--- config.mk ---
export PLATFORM = asap7
export DESIGN_NAME = core_ctrl_fsm
export DESIGN_NICKNAME = d
export VERILOG_FILES = /design/src/rtl/core_ctrl_fsm.sv
export SDC_FILE = /design/constraint.sdc
export NUM_CORES = 1
export LEC_CHECK = 0
export BUFFER_PORTS_ARGS = -buffer_cell BUFx4_ASAP7_75t_R
export CORE_MARGIN = 1
export CORE_UTILIZATION = 55
export CORNER = BC
export CTS_CLUSTER_SIZE = 14
export DETAILED_ROUTE_END_ITERATION = 7
export PLACE_DENSITY = 0.82
export SKIP_CTS_REPAIR_TIMING = 1
export SLEW_MARGIN = 25
export SYNTH_ARGS = -nofsm -noshare
export SYNTH_HDL_FRONTEND = slang
export SYNTH_SLANG_ARGS = --single-unit
--- constraint.sdc ---
# times in ps, capacitances in fF
create_clock -name clk -period 510 [get_ports clk]
set_input_delay 102 -clock clk [delete_from_list [all_inputs] [get_ports clk]]
set_output_delay 102 -clock clk [all_outputs]
set_load 2 [all_outputs]
--- src/rtl/core_ctrl_fsm.sv ---
// Multi-cycle FETCH/DECODE/EXEC/MEM/WB sequencer for the RV32I core.
// Owns PC, IR, the memory handshakes, retire counting and the sticky trap state.
module core_ctrl_fsm #(
    parameter logic [31:0] RESET_PC     = 32'h0000_0000,
    parameter int unsigned IMEM_TIMEOUT = 16
) (
    input  logic        clk,
    input  logic        rst_n,
    output logic        imem_req,
    output logic [31:0] imem_addr,
    input  logic        imem_valid,
    input  logic [31:0] imem_rdata,
    output logic [31:0] ir,
    input  logic [16:0] dec_opcode,
    input  logic [4:0]  dec_rd,
    input  logic [31:0] dec_imm,
    input  logic        br_taken,
    output logic        alu_en,
    output logic        dmem_req,
    output logic        dmem_we,
    input  logic        dmem_ready,
    output logic        rf_we,
    output logic [31:0] pc,
    output logic        retire,
    output logic [31:0] instret,
    output logic        trap,
    output logic [1:0]  trap_cause
);

    localparam int unsigned CntW = $clog2(IMEM_TIMEOUT + 1);
    localparam logic [31:0] Nop  = 32'h0000_0013;

    typedef enum logic [2:0] {
        StFetch,
        StDecode,
        StExec,
        StMem,
        StWb,
        StTrap
    } state_e;

    state_e          state_q, state_d;
    logic [31:0]     pc_q, pc_d;
    logic [31:0]     ir_q, ir_d;
    logic [31:0]     instret_q, instret_d;
    logic [CntW-1:0] cnt_q, cnt_d;
    logic            taken_q, taken_d;
    logic [1:0]      cause_q, cause_d;

    logic [6:0] op;
    logic       is_load, is_store, is_branch, is_jal, legal, writes_rd;
    logic       unused_func;

    // func7/func3 are not needed for sequencing; only the major opcode steers the FSM.
    assign unused_func = ^dec_opcode[16:7];
    assign op          = dec_opcode[6:0];

    always_comb begin
        is_load   = (op == 7'b0000011);
        is_store  = (op == 7'b0100011);
        is_branch = (op == 7'b1100011);
        is_jal    = (op == 7'b1101111);
        writes_rd = (op == 7'b0110011) || (op == 7'b0010011) || is_load ||
                    (op == 7'b0110111) || (op == 7'b0010111) || is_jal;
        legal     = writes_rd || is_store || is_branch;
    end

    always_ff @(posedge clk or negedge rst_n) begin
        if (!rst_n) begin
            state_q   <= StFetch;
            pc_q      <= RESET_PC;
            ir_q      <= Nop;
            instret_q <= '0;
            cnt_q     <= '0;
            taken_q   <= 1'b0;
            cause_q   <= 2'd0;
        end else begin
            state_q   <= state_d;
            pc_q      <= pc_d;
            ir_q      <= ir_d;
            instret_q <= instret_d;
            cnt_q     <= cnt_d;
            taken_q   <= taken_d;
            cause_q   <= cause_d;
        end
    end

    always_comb begin
        state_d   = state_q;
        pc_d      = pc_q;
        ir_d      = ir_q;
        instret_d = instret_q;
        cnt_d     = cnt_q;
        taken_d   = taken_q;
        cause_d   = cause_q;
        unique case (state_q)
            StFetch: begin
                if (pc_q[1:0] != 2'b00) begin
                    state_d = StTrap;
                    cause_d = 2'd2;
                end else if (imem_valid) begin
                    ir_d    = imem_rdata;
                    cnt_d   = '0;
                    state_d = StDecode;
                end else if (cnt_q == CntW'(IMEM_TIMEOUT - 1)) begin
                    // This is the last permitted waiting cycle.
                    state_d = StTrap;
                    cause_d = 2'd1;
                end else begin
                    cnt_d = cnt_q + CntW'(1);
                end
            end
            StDecode: begin
                if (legal) begin
                    state_d = StExec;
                end else begin
                    state_d = StTrap;
                    cause_d = 2'd3;
                end
            end
            StExec: begin
                taken_d = br_taken;
                state_d = (is_load || is_store) ? StMem : StWb;
            end
            StMem: begin
                if (dmem_ready) begin
                    state_d = StWb;
                end
            end
            StWb: begin
                pc_d      = (is_jal || (is_branch && taken_q)) ? pc_q + dec_imm : pc_q + 32'd4;
                instret_d = instret_q + 32'd1;
                state_d   = StFetch;
            end
            StTrap: begin
                state_d = StTrap;
            end
            default: begin
                state_d = StTrap;
            end
        endcase
    end

    // Strobes are decoded from the registered state; decoder inputs are stable off the IR.
    always_comb begin
        imem_req   = (state_q == StFetch) && (pc_q[1:0] == 2'b00);
        imem_addr  = pc_q;
        ir         = ir_q;
        alu_en     = (state_q == StExec);
        dmem_req   = (state_q == StMem);
        dmem_we    = (state_q == StMem) && is_store;
        rf_we      = (state_q == StWb) && writes_rd && (dec_rd != 5'd0);
        pc         = pc_q;
        retire     = (state_q == StWb);
        instret    = instret_q;
        trap       = (state_q == StTrap);
        trap_cause = cause_q;
    end

endmodule
==> results_dict.tcl, run 1 <==
set metrics [dict create \
    fin_crit_sh_pct 83.57 \
    slew_violations 0 \
    r2r_cells 9 \
    min_from "trap_cause[1]" \
    fp.dieH_um 16.99 \
    power.density_nw_per_um2 7867 \
    setup_tns_ps 0 \
    cts_tree "built" \
    setup_viol 0 \
    multi_input_area_um2 71.85 \
    crit_path_max_fanout 27 \
    finClkSkew_ps 6.278 \
    synth_area_um2 123.5 \
    htreeDepth 3 \
    rows 55 \
    grt_pass1_wl_um 4314 \
    startpoint_type "flip-flop" \
    synth_cell_type_count 42 \
    hold_path_class "reg2reg" \
    wl_per_cell_um 2.082 \
    grt_start_max_net_pins 108 \
    crit_arrival_ps 324 \
    status "complete, no violations" \
    regToRegStartpoint "instret[0]" \
    drt_iter0_markers 209 \
    synth_flop_cell "DFFASRHQNx1" \
    min_period_ps 426.2 \
    yosysSeqAreaShare_pct 32.84 \
    drc 0 \
    initial_utilization_pct 55.60 \
    critical_path_class "reg2out" \
    hold_depth 1 \
    track_usage_pct 11.44 \
    ys_ff_latch 107 \
    ir_drop_v 0.002504 \
    portBuffers 217 \
    rrSetupSlack_ps 165 \
    hold_end "trap_cause[1]" \
    diodes 0 \
    worstMarginPinSlew_ps 181.1 \
    num_vias 10030 \
    first_pass_iters 4 \
    p_leak_nw 96.67 \
    dp_hpwl_um 2135 \
    fmax_ghz 2.346 \
    hold_ws_ps 40.01 \
    area_delta_synth_final_pct 22.29 \
    syn_inst 964 \
    async_reset_ff_share_pct 100.0 \
    cp_slowest_cell "DFFASRHQNx1" \
    root_buffer "BUFx4" \
    dieArea_um2 288.5 \
    cap_violations 0 \
    totalWireLength_um 2794 \
    crit_chain "NAND2x1 > OR2x2 > INVx1 > BUFx6f > BUFx4" \
    finalHoldViolations 0 \
    cts.sinks 107 \
    ctsLongestPathBuffers 2 \
    cp-end-kind "output port" \
    fin_nets 1320 \
    nFillCells 1207 \
    antenna_left 0 \
    slowest_delay_ps 62 \
    gp_congestion 0.5661 \
    overflow 0 \
    die_x_um 16.99 \
    syn_avg_cell_area_um2 0.1281 \
    clkLatencyLatePin_ps 53 \
    rsz0062_at_grt "no" \
    slew_headroom_pct 43.41 \
    layout-drive-gt1-share_pct 40.91 \
    cts.clk_slew.worst_paths_ps 24 \
    numCtsBuffers 9 \
    worstReg2RegEnd "instret[30]" \
    cp.required_ps 408 \
    register_area_um2 40.56 \
    routed_via_density 7.472 \
    ios 228 \
    synth_warnings 1 \
    core_area_um2 222.1 \
    grt_pass1_vias 8877 \
]
==> worst max path at each step <==
| stage | start | endpoint | slack, ps | cells past startpoint |
|---|---|---|---|---|
| final | state_q[1] | retire | 84 | 5 |
| after global routing | state_q[1] | retire | 74 | 5 |
| after CTS | state_q[1] | retire | 91 | 5 |
| after detailed placement | dec_imm[1] | imem_addr[18] | 146 | 11 |
| after global placement | dec_imm[1] | imem_addr[24] | 146 | 11 |
| after floorplan | dec_imm[0] | imem_addr[18] | 178 | 11 |
==> power by group <==
group	switching [W]	internal (W)	total (W)
Sequential	0.0000572	0.000265	0.000322
Clock	0.000122	0.0000546	0.000176
Combinational	0.000316	0.000373	0.000690
Total	0.000495	0.000693	0.00119
==> flip-flops by register name, summed over array words and instances, names as in the netlist <==
name        flops
cnt_q           5
imem_addr      32
instret        32
ir             32
state_q         3
taken_q         1
trap_cause      2
==> layout make-up <==
type / count / share of cell area [%]
multi-input combinational: 655 / 47.57
timing repair buffer: 224 / 15.42
clock buffer: 9 / 0.6082
tap: 110 / 2.124
sequential: 107 / 26.86
inverter: 124 / 3.591
tie: 107 / 3.099
clock inverter: 6 / 0.7337
==> cell usage in the layout (no fill, tap or decap), types with 16 or more instances in the layout <==
cell type | netlist | layout
NAND2x1 | 28 | 28
XNOR2x2 | 79 | 79
OAI21x1 | 29 | 29
BUFx4 | 0 | 226
AND3x1 | 68 | 68
OR4x1 | 27 | 27
AND2x2 | 69 | 69
OA21x2 | 31 | 31
INVx1 | 124 | 124
TIEHIx1 | 1 | 107
OR2x2 | 23 | 23
AO21x1 | 92 | 92
DFFASRHQNx1 | 107 | 107
OA211x2 | 24 | 24
OR3x1 | 45 | 45
AO22x1 | 16 | 16
==> metal layers <==
layer / routed length, um / GRT usage (%) / vias up
M5: 112 / 2.863 / 0
M7: 0 / 0 / -
M1: - / - / 3710
M4: 376 / 3.245 / 129
M2: 1007 / 27.84 / 5381
M6: 0 / 0 / 0
M3: 1298 / 22.16 / 807
==> critical path, delay by kind of cell, from the launching register on <==
family,cells,cell delay (ps)
simple gates,2,76
buf+inv,3,118
flops,1,62
==> Yosys cell counts, drive strengths merged (4+ instances only) <==
| cell | instances | area, um^2 |
|---|---|---|
| DFFASRHQN | 107 | 40.56 |
| OR2 | 24 | 2.129 |
| AO221 | 5 | 0.7290 |
| XNOR2 | 82 | 13.19 |
| AOI22 | 6 | 0.8748 |
| OR4 | 28 | 2.872 |
| AOI211 | 4 | 0.6998 |
| AND4 | 7 | 0.7144 |
| AND3 | 68 | 5.949 |
| OAI21 | 29 | 3.383 |
| OA211 | 24 | 2.799 |
| AOI21 | 5 | 0.5832 |
| NAND2 | 28 | 2.449 |
| AND5 | 4 | 0.4666 |
| AO32 | 15 | 1.750 |
| AO22 | 16 | 2.100 |
| OA21 | 31 | 3.164 |
| BUF | 77 | 5.628 |
| AO31 | 4 | 0.9331 |
| AND2 | 69 | 6.036 |
| AO21 | 92 | 8.048 |
| XOR2 | 7 | 1.123 |
| OA22 | 4 | 0.5832 |
| NOR2 | 15 | 1.312 |
| OR5 | 12 | 1.400 |
| MAJ | 12 | 1.575 |
| INV | 124 | 5.424 |
| OR3 | 52 | 4.768 |
==> through the flow <==
| stage | area (um^2) | setup WS [ps] | instances | power, W | util, % |
|---|---|---|---|---|---|
| floorplan | 128.1 | 177.9 | 1070 | 0.0008588 | - |
| global placement | 148.4 | 146.1 | 1325 | 0.001010 | 66.79 |
| detailed placement | 148.4 | 145.8 | 1325 | 0.001013 | 66.79 |
| CTS | 150.4 | 90.70 | 1340 | 0.001186 | 67.71 |
| global route | 151.0 | 73.96 | 1342 | 0.001228 | 67.99 |
| finish | 151.0 | 83.80 | 1342 | 0.001188 | 67.99 |
==> cells by family (layout without fill, tap and decap cells) <==
group / count (synthesis) / after routing / share of synthesized area (%)
AND/OR/NAND/NOR: 311 / 311 / 23.27
AO/OA/AOI/OAI: 242 / 242 / 21.87
buffers and inverters: 201 / 363 / 8.948
flip-flops: 107 / 107 / 32.84
XOR/XNOR: 89 / 89 / 11.59
adder cells (fa/ha/maj): 13 / 13 / 1.440
other: 1 / 107 / 0.03541
Power figures use the tool's default switching activity.
==> run 2, diff against run 1 <==
- ABC_AREA: unset -> 1
- CORE_UTILIZATION: 55 -> 52
- PLACE_DENSITY: 0.82 -> 0.8
- clock period: 510 -> 370 ps (I/O delays scaled with it)
==> results_dict.tcl, run 2 <==
set metrics [dict create \
    overflow 0 \
    fin_crit_sh_pct 87.86 \
    cp.required_ps 296 \
    slew_headroom_pct 63.22 \
    grt_pass1_wl_um 5109 \
    power.density_nw_per_um2 15380 \
    slew_violations 0 \
    antenna_left 0 \
    critical_path_class "reg2out" \
    setup_tns_ps 0 \
    root_buffer "BUFx4" \
    finClkSkew_ps 6.027 \
    cts_tree "built" \
    ys_ff_latch 107 \
    nFillCells 1503 \
    synth_area_um2 144.8 \
    synth_top_area_cell "DFFASRHQNx1" \
    worstMarginPinSlew_ps 117.7 \
    grt_start_max_net_pins 88 \
    place_ws_ps 68.95 \
    dp_hpwl_um 2646 \
    track_usage_pct 11.33 \
    crit_arrival_ps 251 \
    yosysSeqAreaShare_pct 28.01 \
    grt_util_m3_pct 22.29 \
    crit_start "state_q[2]" \
    drt_iter0_markers 219 \
    synth_warnings 1 \
    yosysMostFrequentCell "INVx1" \
    portBuffers 217 \
    core_area_um2 273.9 \
    numCtsBuffers 9 \
    initial_utilization_pct 52.86 \
    finalHoldViolations 0 \
    cp-end-kind "output port" \
    rsz0062_at_grt "no" \
    grt_pass1_vias 10450 \
    cap_violations 0 \
    worstReg2RegEnd "imem_addr[8]" \
    r2r_cells 8 \
    rrSetupSlack_ps 89 \
    synth_flop_cell "DFFASRHQNx1" \
    totalWireLength_um 3236 \
    hold_path_class "in2async" \
    synth_area_leaders "DFFASRHQNx1 28%, NOR2x1 9.7%, AOI21x1 7.5%" \
    area_delta_synth_final_pct 19.52 \
    fin_nets 1571 \
    status "complete, no violations" \
    multi_input_area_um2 89.33 \
    diodes 0 \
    num_vias 11090 \
    final_common_cell "BUFx4" \
    die_x_um 18.69 \
    utilization_pct 63.18 \
    ctsLongestPathBuffers 2 \
    htreeDepth 3 \
    drc 0 \
    first_pass_iters 4 \
    async_reset_ff_share_pct 100.0 \
    setup_ws_ps 44.90 \
    synth_common_cells "183 x INVx1, 161 x NOR2x1, 107 x DFFASRHQNx1, 98 x NAND2x1" \
    synth_cell_type_count 43 \
    regToRegStartpoint "state_q[2]" \
    cts.sinks 107 \
    syn_inst 1205 \
    ios 228 \
    wl_per_cell_um 2.015 \
    fmax_ghz 3.076 \
    clkLatencyLatePin_ps 55 \
    p_leak_nw 100.0 \
    crit_path_max_fanout 15 \
    syn_avg_cell_area_um2 0.1202 \
    layout_common_cells "226 x BUFx4, 183 x INVx1, 160 x NOR2x1, 107 x DFFASRHQNx1, 107 x TIEHIx1" \
    gp_congestion 0.6219 \
    fp.dieH_um 18.69 \
    startpoint_type "flip-flop" \
    synth_top_area_share_pct 28.01 \
    routed_via_density 6.907 \
    min_period_ps 325.1 \
    register_area_um2 40.56 \
    m2_usage_pct 27.18 \
    ir_drop_v 0.01068 \
    busiest_layer "M2" \
    grt_util_m4_pct 3.013 \
    setup_viol 0 \
    dieArea_um2 349.2 \
    rows 61 \
    layout-drive-gt1-share_pct 29.85 \
    cts.clk_slew.worst_paths_ps 28 \
]
-- run 2: changes by cell type after synthesis, sizes merged, moves of 23 or more --
cell,delta
NOR2,+149
AOI21,+88
NAND2,+86
INV,+72
OAI21,+61
XNOR2,-56
OR3,-51
XOR2,+45
AND3,-30
OA211,-23
-- run 2: metrics by stage --
step / cell area [um^2] / total power [W] / hold WS (ps) / instances
floorplan: 149.4 / 0.002022 / 36.05 / 1311
detailed placement: 170.2 / 0.002399 / 37.60 / 1589
finish: 173.1 / 0.002661 / 27.96 / 1606
global route: 173.1 / 0.002761 / 26.07 / 1606
CTS: 172.7 / 0.002670 / 32.88 / 1605
global placement: 170.2 / 0.002383 / 38.15 / 1589
-- run 2: kinds of logic after synthesis --
logic type / synth area share, %
buffers and inverters: 10.31
adders and majority gates: 0.3222
other: 0.03021
and+or+nand+nor: 28.67
xor gates and xnor gates: 8.650
DFF: 28.01
AOI/OAI and AO/OA: 24.01
-- run 2: worst max path at each step --
| stage | end | slack [ps] | cells past startpoint |
|---|---|---|---|
| global route | retire | 35 | 4 |
| floorplan | rf_we | 110 | 6 |
| detailed placement | imem_addr[6] | 69 | 11 |
| finish | retire | 45 | 4 |
| CTS | retire | 41 | 4 |
| global placement | imem_addr[6] | 71 | 11 |
-- run 2: cell type report --
class	count	area share, %
Multi-Input combinational cell	830	51.62
Sequential cell	107	23.44
Timing Repair Buffer	228	13.56
Inverter	196	5.147
Tie cell	107	2.704
Tap cell	122	2.056
Clock inverter	7	0.9520
Clock buffer	9	0.5307
-- run 2: report_power, final --
part           total [W]  leakage (nW)  internal [W]  switching (W)
clock           0.000275          1.54     0.0000838       0.000191
combinational    0.00169          86.6      0.000761       0.000933
sequential      0.000692          11.9      0.000545       0.000147
-- run 2: worst max-delay path, stage by stage (launching register included) --
cell         delay (ps)
DFFASRHQNx1          60
INVx2                30
AND3x2               52
BUFx3                29
BUFx4                23
-- run 2: per-layer routing --
metal / up-vias / routed length, um
M1: 4253 / -
M2: 5958 / 1171
M3: 743 / 1516
M4: 139 / 398
M5: 0 / 149
M6: 0 / 0
M7: - / 0
==> run 3, diff against run 2 <==
- REMOVE_ABC_BUFFERS: unset -> 1
==> results_dict.tcl, run 3 (synthesized netlist as in run 2, its figures left out) <==
set metrics [dict create \
    slew_headroom_pct 49.53 \
    crit_arrival_ps 244 \
    core_area_um2 273.9 \
    layout-drive-gt1-share_pct 29.76 \
    startpoint_type "flip-flop" \
    track_usage_pct 11.43 \
    root_buffer "BUFx4" \
    route.m3.wl_um 1598 \
    nFillCells 1538 \
    crit_path_max_fanout 16 \
    grt_pass1_wl_um 5136 \
    initial_utilization_pct 52.86 \
    antenna_left 0 \
    area_delta_synth_final_pct 19.08 \
    power.total_w 0.002655 \
    status "complete, no violations" \
    rsz0062_at_grt "no" \
    rrSetupSlack_ps 83 \
    routed_via_density 6.958 \
    setup_viol 0 \
    first_pass_iters 3 \
    fmax_ghz 3.145 \
    portBuffers 217 \
    cts.clk_slew.worst_paths_ps 25 \
    final_common_cell "BUFx4" \
    totalWireLength_um 3262 \
    regToRegStartpoint "state_q[2]" \
    grt_pass1_vias 10440 \
    worstMarginPinSlew_ps 161.5 \
    cp.required_ps 296 \
    fin_crit_sh_pct 85.95 \
    p_leak_nw 99.49 \
    ctsLongestPathBuffers 2 \
    route.m4.wl_um 377 \
    die_x_um 18.69 \
    min_period_ps 318.0 \
    clkLatencyLatePin_ps 53 \
    wl_per_cell_um 2.034 \
    slew_violations 0 \
    grt_start_max_net_pins 67 \
    cts_tree "built" \
    drt_iter0_markers 291 \
    ir_drop_v 0.008352 \
    fin_nets 1569 \
    r2r_cells 8 \
    rows 61 \
    utilization_pct 62.94 \
    layout_common_cells "226 x BUFx4, 183 x INVx1, 160 x NOR2x1, 107 x DFFASRHQNx1, 107 x TIEHIx1" \
    dieArea_um2 349.2 \
    cap_violations 0 \
    cp-end-kind "output port" \
    dpl_cell_area_um2 170.1 \
    htreeDepth 3 \
    drc 0 \
    worstReg2RegEnd "instret[11]" \
    cts.sinks 107 \
    hold_path_class "in2async" \
    finClkSkew_ps 4.157 \
    numCtsBuffers 9 \
    fp.dieH_um 18.69 \
    finalHoldViolations 0 \
    diodes 0 \
    power.density_nw_per_um2 15400 \
    critical_path_class "reg2out" \
    final_cell_area_um2 172.4 \
    m2Wirelength_um 1147 \
    gp_congestion 0.6027 \
    ios 228 \
    dp_hpwl_um 2667 \
    overflow 0 \
    num_vias 11160 \
]
## run 3: cell types whose count changed in the layout (fill, tap and decap cells not counted), sizes merged
| cell | delta |
|---|---|
| CKINVDC | -2 |
| BUF | +1 |
| INV | -1 |
## run 3: worst max path at each step
stage / slack, ps / depth (start not counted) / endpoint / from
5_1_grt: 41 / 4 / rf_we / state_q[2]
6_report: 52 / 4 / rf_we / state_q[2]
3_3_place_gp: 82 / 9 / rf_we / dec_opcode[2]
3_5_place_dp: 81 / 9 / rf_we / dec_opcode[2]
2_1_floorplan: -138 / 6 / imem_addr[13] / state_q[2]
4_1_cts: 48 / 4 / rf_we / state_q[2]
## run 3: critical path, stage by stage (launching register included)
cell         delay [ps]
DFFASRHQNx1          60
INVx2                31
AND3x2               54
AND3x1               25
BUFx4                19
## run 3: metal layers
layer  global-route usage [%]  share of wire, %  vias to the layer above
M7                          0                 0                        -
M6                          0                 0                        0
M5                      3.040               4.2                        0
M4                      3.568                12                      151
M3                      23.29                49                      725
M2                      26.02                35                     6035
M1                          -                 -                     4250
## run 3: cell type report
cell class / count / area, um^2 / area share (%)
Multi-Input combinational cell: 830 / 89.33 / 51.81
Sequential cell: 107 / 40.56 / 23.52
Timing Repair Buffer: 226 / 23.05 / 13.37
Inverter: 196 / 8.908 / 5.167
Tie cell: 107 / 4.680 / 2.714
Tap cell: 122 / 3.558 / 2.063
Clock buffer: 12 / 1.458 / 0.8456
Clock inverter: 4 / 0.8748 / 0.5074
## run 3: metrics by stage
stage,instances,setup TNS (ps),hold WS (ps),setup slack (ps)
after floorplan,1240,-2814,36.05,-138.5
after global placement,1588,0,37.32,81.84
after detailed placement,1588,0,38.61,81.47
after CTS,1604,0,32.21,48.20
after global routing,1604,0,30.23,41.16
final,1604,0,30.16,52.00
## run 3: where the power goes
part / switching (W) / internal [W] / leakage (nW)
Combinational: 0.000931 / 0.000758 / 86.1
Clock: 0.000165 / 0.000109 / 1.55
Sequential: 0.000148 / 0.000545 / 11.9
